File: src/rtl/watchdog_pkg.sv
// Shared types for the result byte stream: regime encoding, receiver FSM states and header tag.
package watchdog_pkg;

  typedef logic [2:0] regime_t;
  typedef logic [2:0] rx_state_t;

  localparam rx_state_t RX_IDLE   = 3'd0;
  localparam rx_state_t RX_A      = 3'd1;
  localparam rx_state_t RX_B      = 3'd2;
  localparam rx_state_t RX_CHK    = 3'd3;
  localparam rx_state_t RX_COMMIT = 3'd4;

  localparam logic [4:0] HDR_TAG_DEFAULT = 5'b10100;

endpackage

File: src/rtl/result_frame_rx_if.sv
// Result stream bundle: byte input side plus the reassembled frame outputs.
interface result_frame_rx_if #(
  parameter int unsigned WORD_W = 32
);
  import watchdog_pkg::*;

  logic [7:0]        in_byte;
  logic              in_valid;
  logic [WORD_W-1:0] word_a;
  logic [WORD_W-1:0] word_b;
  regime_t           mode;
  logic              frame_valid;
  logic              frame_err;
  logic              busy;

  modport master (
    output in_byte, in_valid,
    input  word_a, word_b, mode, frame_valid, frame_err, busy
  );

  modport slave (
    input  in_byte, in_valid,
    output word_a, word_b, mode, frame_valid, frame_err, busy
  );

endinterface

File: src/rtl/rx_gap_timer.sv
// Inter-byte gap counter; expired fires on the LIMIT-th consecutive enabled idle tick.
module rx_gap_timer #(
  parameter int unsigned LIMIT = 255
) (
  input  logic clk,
  input  logic rst_n,
  input  logic ena,
  input  logic clear,
  input  logic tick,
  output logic expired
);

  localparam int unsigned CntW = $clog2(LIMIT + 1);

  logic [CntW-1:0] cnt_q;

  assign expired = ena && tick && !clear && (cnt_q == CntW'(LIMIT - 1));

  always_ff @(posedge clk or negedge rst_n) begin
    if (!rst_n) begin
      cnt_q <= '0;
    end else if (ena) begin
      if (clear || expired) begin
        cnt_q <= '0;
      end else if (tick) begin
        cnt_q <= cnt_q + 1'b1;
      end
    end
  end

endmodule

File: src/rtl/result_frame_rx.sv
// Reassembles {HDR, word_a, word_b} result frames from the serializer byte stream.
// Optional trailing XOR checksum byte enabled by defining FRAME_CHECKSUM_EN.
module result_frame_rx
  import watchdog_pkg::*;
#(
  parameter int unsigned WORD_BYTES     = 4,
  parameter int unsigned TIMEOUT_CYCLES = 255,
  parameter logic [4:0]  HDR_TAG        = HDR_TAG_DEFAULT
) (
  input  logic              clk,
  input  logic              rst_n,
  input  logic              ena,
  result_frame_rx_if.slave  rx
);

  localparam int unsigned WordW    = WORD_BYTES * 8;
  localparam int unsigned ByteCntW = (WORD_BYTES > 1) ? $clog2(WORD_BYTES) : 1;

  rx_state_t           state_q, state_d;
  regime_t             mode_sh_q, mode_sh_d, mode_q, mode_d;
  logic [WordW-1:0]    a_sh_q, a_sh_d, b_sh_q, b_sh_d;
  logic [WordW-1:0]    word_a_q, word_a_d, word_b_q, word_b_d;
  logic [ByteCntW-1:0] cnt_q, cnt_d;
  logic                fv_q, fv_d, fe_q, fe_d;
  logic                in_rx, last_byte, gap_tick, expired;
  logic [WordW-1:0]    b_next;

  assign in_rx     = (state_q != RX_IDLE) && (state_q != RX_COMMIT);
  assign last_byte = (cnt_q == ByteCntW'(WORD_BYTES - 1));
  assign b_next    = {b_sh_q[WordW-9:0], rx.in_byte};
  assign gap_tick  = in_rx && !rx.in_valid;

  rx_gap_timer #(
    .LIMIT (TIMEOUT_CYCLES)
  ) u_gap_timer (
    .clk     (clk),
    .rst_n   (rst_n),
    .ena     (ena),
    .clear   (!gap_tick),
    .tick    (gap_tick),
    .expired (expired)
  );

`ifdef FRAME_CHECKSUM_EN
  logic [7:0] chk_q, chk_d;

  always_comb begin
    chk_d = chk_q;
    if (rx.in_valid) begin
      chk_d = in_rx ? (chk_q ^ rx.in_byte) : rx.in_byte;
    end
  end

  always_ff @(posedge clk or negedge rst_n) begin
    if (!rst_n) begin
      chk_q <= '0;
    end else if (ena) begin
      chk_q <= chk_d;
    end
  end
`endif

  // Outputs are loaded as the final byte is accepted, so they are visible during COMMIT.
  always_comb begin
    state_d   = state_q;
    mode_sh_d = mode_sh_q;
    a_sh_d    = a_sh_q;
    b_sh_d    = b_sh_q;
    cnt_d     = cnt_q;
    word_a_d  = word_a_q;
    word_b_d  = word_b_q;
    mode_d    = mode_q;
    fv_d      = 1'b0;
    fe_d      = 1'b0;
    case (state_q)
      RX_IDLE, RX_COMMIT: begin
        state_d = RX_IDLE;
        if (rx.in_valid) begin
          if (rx.in_byte[7:3] == HDR_TAG) begin
            mode_sh_d = rx.in_byte[2:0];
            a_sh_d    = '0;
            b_sh_d    = '0;
            cnt_d     = '0;
            state_d   = RX_A;
          end else begin
            fe_d = 1'b1;
          end
        end
      end
      RX_A: begin
        if (rx.in_valid) begin
          a_sh_d = {a_sh_q[WordW-9:0], rx.in_byte};
          cnt_d  = last_byte ? '0 : cnt_q + 1'b1;
          if (last_byte) state_d = RX_B;
        end
      end
      RX_B: begin
        if (rx.in_valid) begin
          b_sh_d = b_next;
          cnt_d  = last_byte ? '0 : cnt_q + 1'b1;
          if (last_byte) begin
`ifdef FRAME_CHECKSUM_EN
            state_d = RX_CHK;
`else
            word_a_d = a_sh_q;
            word_b_d = b_next;
            mode_d   = mode_sh_q;
            fv_d     = 1'b1;
            state_d  = RX_COMMIT;
`endif
          end
        end
      end
`ifdef FRAME_CHECKSUM_EN
      RX_CHK: begin
        if (rx.in_valid) begin
          if (rx.in_byte == chk_q) begin
            word_a_d = a_sh_q;
            word_b_d = b_sh_q;
            mode_d   = mode_sh_q;
            fv_d     = 1'b1;
            state_d  = RX_COMMIT;
          end else begin
            fe_d    = 1'b1;
            state_d = RX_IDLE;
          end
        end
      end
`endif
      default: state_d = RX_IDLE;
    endcase
    if (expired) begin
      fe_d      = 1'b1;
      state_d   = RX_IDLE;
      mode_sh_d = '0;
      a_sh_d    = '0;
      b_sh_d    = '0;
      cnt_d     = '0;
    end
  end

  always_ff @(posedge clk or negedge rst_n) begin
    if (!rst_n) begin
      state_q   <= RX_IDLE;
      mode_sh_q <= '0;
      a_sh_q    <= '0;
      b_sh_q    <= '0;
      cnt_q     <= '0;
      word_a_q  <= '0;
      word_b_q  <= '0;
      mode_q    <= '0;
      fv_q      <= 1'b0;
      fe_q      <= 1'b0;
    end else if (ena) begin
      state_q   <= state_d;
      mode_sh_q <= mode_sh_d;
      a_sh_q    <= a_sh_d;
      b_sh_q    <= b_sh_d;
      cnt_q     <= cnt_d;
      word_a_q  <= word_a_d;
      word_b_q  <= word_b_d;
      mode_q    <= mode_d;
      fv_q      <= fv_d;
      fe_q      <= fe_d;
    end
  end

  assign rx.word_a      = word_a_q;
  assign rx.word_b      = word_b_q;
  assign rx.mode        = mode_q;
  assign rx.frame_valid = fv_q;
  assign rx.frame_err   = fe_q;
  assign rx.busy        = (state_q != RX_IDLE);

endmodule
File: src/flat_wrapper.sv
// flat-port wrapper written by rule: the top's interface ports become plain ports
module result_frame_rx_flat import watchdog_pkg::*;
#(
  parameter int unsigned WORD_BYTES     = 4,
  parameter int unsigned TIMEOUT_CYCLES = 255,
  parameter logic [4:0]  HDR_TAG        = HDR_TAG_DEFAULT
)
  (clk, rst_n, ena, rx_in_byte, rx_in_valid, rx_word_a, rx_word_b, rx_mode, rx_frame_valid, rx_frame_err, rx_busy);
  result_frame_rx_if rx_i ();
  input  logic clk;
  input  logic rst_n;
  input  logic ena;
  input wire logic [$bits(rx_i.in_byte)-1:0] rx_in_byte;
  input wire logic [$bits(rx_i.in_valid)-1:0] rx_in_valid;
  output wire logic [$bits(rx_i.word_a)-1:0] rx_word_a;
  output wire logic [$bits(rx_i.word_b)-1:0] rx_word_b;
  output wire logic [$bits(rx_i.mode)-1:0] rx_mode;
  output wire logic [$bits(rx_i.frame_valid)-1:0] rx_frame_valid;
  output wire logic [$bits(rx_i.frame_err)-1:0] rx_frame_err;
  output wire logic [$bits(rx_i.busy)-1:0] rx_busy;
  assign rx_i.in_byte = rx_in_byte;
  assign rx_i.in_valid = rx_in_valid;
  assign rx_word_a = rx_i.word_a;
  assign rx_word_b = rx_i.word_b;
  assign rx_mode = rx_i.mode;
  assign rx_frame_valid = rx_i.frame_valid;
  assign rx_frame_err = rx_i.frame_err;
  assign rx_busy = rx_i.busy;
  result_frame_rx #(.WORD_BYTES(WORD_BYTES), .TIMEOUT_CYCLES(TIMEOUT_CYCLES), .HDR_TAG(HDR_TAG)) u_core (.clk(clk), .rst_n(rst_n), .ena(ena), .rx(rx_i));
endmodule
File: config.mk
export PLATFORM = ihp-sg13g2
export DESIGN_NAME = result_frame_rx_flat
export DESIGN_NICKNAME = d
export VERILOG_FILES = /design/src/rtl/watchdog_pkg.sv /design/src/rtl/result_frame_rx_if.sv /design/src/rtl/rx_gap_timer.sv /design/src/rtl/result_frame_rx.sv /design/src/flat_wrapper.sv
export SDC_FILE = /design/constraint.sdc
export NUM_CORES = 1
export LEC_CHECK = 0
export ABC_AREA = 1
export ABC_CLOCK_PERIOD_IN_PS = 1200
export BUFFER_PORTS_ARGS = -buffer_cell sg13g2_buf_2
export CAP_MARGIN = 20
export CORE_ASPECT_RATIO = 0.9
export CORE_MARGIN = 20
export CORE_UTILIZATION = 40
export DETAILED_ROUTE_END_ITERATION = 10
export GPL_TIMING_DRIVEN = 1
export PLACE_DENSITY = 0.66
export SYNTH_ARGS = -nofsm -noshare
export SYNTH_HDL_FRONTEND = slang
export SYNTH_SLANG_ARGS = --single-unit
File: constraint.sdc
create_clock -name clk -period 1.2 [get_ports clk]
set_clock_uncertainty 0.05 [all_clocks]
set_input_delay 0.06 -clock clk [delete_from_list [all_inputs] [get_ports clk]]
set_output_delay 0.06 -clock clk [all_outputs]
set_load 0.02 [all_outputs]
==> results of run 1 <==
[cell usage after synthesis, drive strengths merged]
master	instances
nand2	144
dfrbpq	141
o21ai	99
inv	56
nor2	46
mux2	32
buf	31
nor3	12
nand3	9
a21oi	5
nor2b	5
nand2b	2
a22oi	1
and3	1
nand4	1
[metal layers]
layer,track usage,vias to the layer above,part of all wire
Metal1,-,2523,-
Metal2,0.173,2139,0.55
Metal3,0.107,99,0.42
Metal4,0,0,0.030
Metal5,0,-,0
[worst min-delay path, cell delays in order]
cell and delay (ps):
buf_2 60, buf_1 70, inv_1 60, nor2_1 50, nand2_1 40, o21ai_1 50
[flip-flops by register name, indices dropped and copies added (netlist names)]
signal / cells
u_core.rx.frame_err: 1
u_core.a_sh_q: 32
u_core.state_q: 3
u_core.rx.mode: 3
u_core.b_sh_q: 24
u_core.u_gap_timer.cnt_q: 8
u_core.mode_sh_q: 3
u_core.rx.word_a: 32
u_core.rx.frame_valid: 1
u_core.cnt_q: 2
u_core.rx.word_b: 32
[power breakdown]
group          switching (mW)  internal, mW
Combinational           0.350         0.222
Sequential             0.0685          6.75
Clock                    1.69          3.98
[final timing paths]
check	startpoint	endpoint	slack (ps)	cells after the start
worst min register to register	u_core.rx.word_b[29]	u_core.rx.word_b[29]	240	2
max in group asynchronous	rst_n	u_core.rx.word_b[18]	370	4
worst max register to register	u_core.u_gap_timer.cnt_q[7]	u_core.a_sh_q[15]	-190	11
worst min-delay path	rx_in_byte[4]	u_core.b_sh_q[4]	20	6
worst max-delay path	u_core.u_gap_timer.cnt_q[7]	u_core.a_sh_q[15]	-190	11
min in group asynchronous	rst_n	u_core.rx.word_b[28]	370	3
[cell type report]
class,instances,area [um^2]
Fill cell,1359,11400
Sequential cell,141,6910
Multi-Input combinational cell,357,3370
Timing Repair Buffer,224,2600
Clock buffer,49,1500
Inverter,56,310
Clock inverter,13,70.8
[repair_timing]
item	CTS	global route
hold buffers	12	0
hold endpoints to repair	28	0
endpoints found under the setup margin	72	129
setup buffers	11	9
pin swaps	8	25
resized for setup	37	39
cloned	0	0
[stage by stage]
step	utilization	setup TNS, ps	cell area, um^2
3_5_place_dp	0.469	-5790	12300
6_report	0.564	-9680	14800
3_3_place_gp	0.469	-3870	12300
2_1_floorplan	-	0	10800
5_1_grt	0.564	-18070	14800
4_1_cts	0.548	-2570	14400
[cell families (layout without fill, tap and decap cells)]
group / count (synthesis) / in the layout / share of synthesized area
AOI/OAI and AO/OA: 105 / 105 / 0.0880
buffers and inverters: 87 / 342 / 0.0651
DFF: 141 / 141 / 0.637
muxes: 32 / 32 / 0.0535
and+or+nand+nor: 220 / 220 / 0.157
==> summary.md, run 1 <==
| Metric | Value |
|---|---|
| Metal2 WL | 12,200 um |
| Yosys warns | 1 |
| Gpl congestion | 0.494 |
| Initial DRC Count | 177 |
| CP most frequent cell | nand3_1 |
| Tcrit/Tclk final | 1.15 |
| Cts bufs inserted | 49 |
| Drt drc | 0 |
| Syn Std Cell Area | 10,800 um^2 |
| Area delta synth->final | 36.1% |
| Crit-path max FO | 6 |
| Post-synth cell types | 22 |
| Max-fanout violation count | 1 |
| Commonest non-fill, non-tap cell in the layout | dfrbpq_1 |
| Metal3 WL post-DR | 9140 um |
| DR WL/cell | 26.1 um |
| Post-Route WL | 22,000 um |
| Most frequent cells in the layout | 141 x dfrbpq_1, 109 x nand2_1, 102 x buf_2 |
| Clock transition at path regs | ~30 ps |
| Initial antenna violation count | 0 |
| Global-route wire length before repair | 33,100 um |
| Avg Synthesized Cell Area | 18.5 um^2 |
| MaxCap Viol Count | 0 |
| Nets@finish | 841 |
| Leak | 839 nW |
| Clock Path Buffers | 3 |
| Worst slack, placed | -126 ps |
| Largest net degree at the start of global routing | 17 |
| Max Slew Vio Count | 0 |
| GRT overflow | 0 |
| Die ar. | 41,900 um^2 |
| Hold Crit Class | in -> reg |
| DR WL Metal4 | 669 um |
| Vias per cell | roughly 5.7 |
| Number of global-route vias before repair | 4,958 |
| Failing checks | max-fanout violations, negative setup slack |
| Sequential share of the synthesized area | 0.637 |
| Vert. Die Dim | ~200 um |
| Final Hold Violating Endpoints | 0 |
| Synth Instances | between 500 and 600 |
| Antenna diodes | 0 |
| Num rows | 40 |
| I/O pins | 82 |
| Setup crit end kind | register |
| VDD IR max | between 0.009 and 0.01 V |
| Final non-filler cell total | 840 |
| Initial Utilization | 0.414 |
| CTS tree | built |
| Worst Path Buf+Inv | 4 |
| Hold Slack | 16.5 ps |
| Pwr per Cell Area | 884 nW/um^2 |
| Num Clock Sinks | between 100 and 150 |
| H-tree depth | 5 |
| Worst Path Class, Setup | reg -> reg |
| Top cell type by total area after synthesis | dfrbpq_1 |
| Critical path, cell by cell | nand3_1 > nor2_2 > nand3_1 > buf_1 > nand3_1 > nand3_1 > buf_4 > buf_8 > buf_1 > nand2_1 > o21ai_1 |
| DR vias | 4,761 |
| DRT antenna net count | 0 |
| DP Cell Count | 750 |
| Worst Path Arrival | 1580 ps |
| Gr usage total | 0.0684 |
| Status | complete, but fails checks |
| #FFs+latches synth | 141 |
| Share of cells above drive strength 1 | 0.285 |
| RSZ-0062 raised after global routing | true |
| Die width | 214 um |
| Core area | 26,200 um^2 |
| Port-buffer cells | 81 |
| Delay of the slowest critical-path stage | 180 ps |
| CP required | 1390 ps |
| Crit start category | register |
| Slew headroom | 0.875 |
| Post-detail-place hpwl | 15,300 um |
| Setup-failing EPs final | 108 |
| Num tapcells | 0 |
| Slowest cell on crit path | dfrbpq_1 |
| Top-area cell type share of the netlist area | 0.637 |
| Clock Latency Late Sink | 370 ps |
| Setup WS post-layout | -185 ps |
| Clock Tree Root | buf_8 |
| Minimum clock period after layout | 1390 ps |
| Max Clk Rate | 722 MHz |
| Worst path top cell family by delay | simple AND/OR/NAND/NOR gates |
| Leading post-synthesis cells by cell area | dfrbpq_1 64%, nand2_1 9.2%, o21ai_1 8.3%, mux2_1 5.4%, nor2_1 2.9% |
| Syn Nets | 597 |
| Worst Tran Pin Value | 314 ps |
| Total power | 13.1 mW |
| Drt pass-1 iters | 4 |
(Power assumes the default switching activity.)
==> inputs of run 2 (changes only) <==
--- a/config.mk
+++ b/config.mk
@@ -12,6 +12,7 @@
 export CORE_ASPECT_RATIO = 0.9
 export CORE_MARGIN = 20
 export CORE_UTILIZATION = 40
+export CTS_BUF_LIST = sg13g2_buf_2 sg13g2_buf_4 sg13g2_buf_8
 export DETAILED_ROUTE_END_ITERATION = 10
 export GPL_TIMING_DRIVEN = 1
 export PLACE_DENSITY = 0.66
==> summary.md, run 2 (synthesis gave the netlist of run 1 again) <==
| Metric | Value |
|---|---|
| Status | complete, but fails checks |
| Failing checks | max-fanout violations, negative setup slack |
| H-tree depth | 5 (unchanged) |
| Setup crit end kind | register |
| Max Clk Rate | 745 MHz (+3.2%) |
| Hold Crit Class | in -> reg |
| DR WL/cell | 25.8 um (-1.3%) |
| Worst Path Class, Setup | reg -> reg |
| Post-detail-place hpwl | 15,300 um (unchanged) |
| Post-Route WL | 21,600 um (-1.8%) |
| Die width | 214 um (unchanged) |
| Setup-failing EPs final | 61 (-44%) |
| Share of cells above drive strength 1 | 0.297 (+0.0121) |
| Leak | 852 nW (+1.6%) |
| DR vias | 4,660 (-2.1%) |
| Vert. Die Dim | 196 um (unchanged) |
| Commonest non-fill, non-tap cell in the layout | dfrbpq_1 |
| Initial antenna violation count | 0 (unchanged) |
| Core area | 26,200 um^2 (unchanged) |
| Fin area | 14,500 um^2 (-2.1%) |
| Largest net degree at the start of global routing | 17 (unchanged) |
| CTS tree | built |
| Final Hold Violating Endpoints | 0 (unchanged) |
| TNS Setup | -5760 ps (+3920 ps) |
| Worst Tran Pin Value | 312 ps (-2.00 ps) |
| I/O pins | 82 (unchanged) |
| DRT antenna net count | 0 (unchanged) |
| Vias per cell | 5.57 (-1.7%) |
| Clock Path Buffers | 3 (unchanged) |
| Utilization of the core after routing | 0.552 (-0.0117) |
| Crit start category | register |
| Num tapcells | 0 (unchanged) |
| Global-route wire length before repair | 33,300 um (+0.63%) |
| Clock Tree Root | buf_8 |
| Number of global-route vias before repair | 4,934 (-0.48%) |
| DP Cell Count | 750 (unchanged) |
| Crit-path max FO | 4 (-2) |
| Port-buffer cells | 81 (unchanged) |
| Worst slack, placed | -126 ps (unchanged) |
| Slew headroom | 0.876 (about the same) |
| Area after DPL | 12,300 um^2 (unchanged) |
| Gr usage total | 0.0690 (+0.000580) |
| Max-fanout violation count | 1 (unchanged) |
| VDD IR max | 0.0182 V (+91%) |
| Minimum clock period after layout | 1340 ps (-42.5 ps) |
| Die ar. | 41,900 um^2 (unchanged) |
| Area delta synth->final | 33.3% |
| Drt pass-1 iters | 6 (+2) |
| Antenna diodes | 0 (unchanged) |
| Gpl congestion | 0.494 (unchanged) |
| Num rows | 40 (unchanged) |
| Drt drc | 0 (unchanged) |
| Nets@finish | 837 (-0.48%) |
| Worst Path Arrival | 1460 ps (-120 ps) |
| Tcrit/Tclk final | 1.12 (-0.0354) |
| Initial Utilization | 0.414 (unchanged) |
| Pwr per Cell Area | 825 nW/um^2 (-6.7%) |
| Cts bufs inserted | 49 (unchanged) |
| CP required | 1320 ps (-70 ps) |
| Num Clock Sinks | 141 (unchanged) |
| MaxCap Viol Count | 0 (unchanged) |
| Setup WS post-layout | -142 ps (+42.5 ps) |
| Clock Latency Late Sink | 300 ps (-70 ps) |
| Final non-filler cell total | 836 (-0.48%) |
| Clock transition at path regs | 30 ps (about the same) |
| RSZ-0062 raised after global routing | true |
| Initial DRC Count | 163 (-7.9%) |
| Max Slew Vio Count | 0 (unchanged) |
| GRT overflow | 0 (unchanged) |
| Most frequent cells in the layout | 140 x dfrbpq_1, 106 x nand2_1, 104 x buf_2 |
-- run 2: layout make-up --
class / instances / area, um^2
Clock buffer: 49 / 1160
Clock inverter: 13 / 70.8
Fill cell: 1371 / 11700
Inverter: 56 / 316
Multi-Input combinational cell: 357 / 3380
Sequential cell: 141 / 6910
Timing Repair Buffer: 220 / 2630
-- run 2: repair_timing --
item,4_1_cts,5_1_grt
hold buffers,8,0
setup endpoints to repair,81,129
endpoints found under the hold margin,11,0
setup buffers,13,6
pin swaps,29,11
resized for setup,62,35
-- run 2: worst max-delay path: stages, from the launching register on --
cell and delay [ps]:
dfrbpq_1 190, nand3_1 110, nor2_2 70, nand3_1 120, buf_2 120, nand3_1 50, nand2_2 70, nor2_2 120
buf_2 130, buf_2 100, nand2_1 50, o21ai_1 40
-- run 2: power by group --
part	internal, mW	switching [mW]	total (mW)
logic	0.220	0.349	0.569
registers	6.75	0.0693	6.82
clock network	3.01	1.53	4.54
-- run 2: path summary, 6_finish.rpt --
check                                            start                    to  slack [ps]  depth (start not counted)
max reg2reg                u_core.u_gap_timer.cnt_q[7]      u_core.b_sh_q[8]        -140                         11
max in group asynchronous                        rst_n  u_core.rx.word_b[18]         670                          3
min                                      rx_in_byte[7]   u_core.rx.word_b[7]          30                          4
max                        u_core.u_gap_timer.cnt_q[7]      u_core.b_sh_q[8]        -140                         11
min reg2reg                       u_core.rx.word_b[10]  u_core.rx.word_b[10]         240                          2
min in group asynchronous                        rst_n  u_core.rx.word_b[28]          70                          2
-- run 2: through the flow --
stage                     hold WS (ps)  power (mW)
final                             25.3        11.9
after global routing              36.3        12.3
after CTS                         21.1        11.9
after detailed placement           220        7.37
after global placement             219        7.35
after floorplan                    107        7.12
-- run 2: layer usage --
layer / up-vias / GRT usage / wire length, um
Metal5: - / 0 / 0
Metal4: 0 / 0.00136 / 595
Metal3: 82 / 0.105 / 9050
Metal2: 2078 / 0.177 / 11900
Metal1: 2500 / - / -
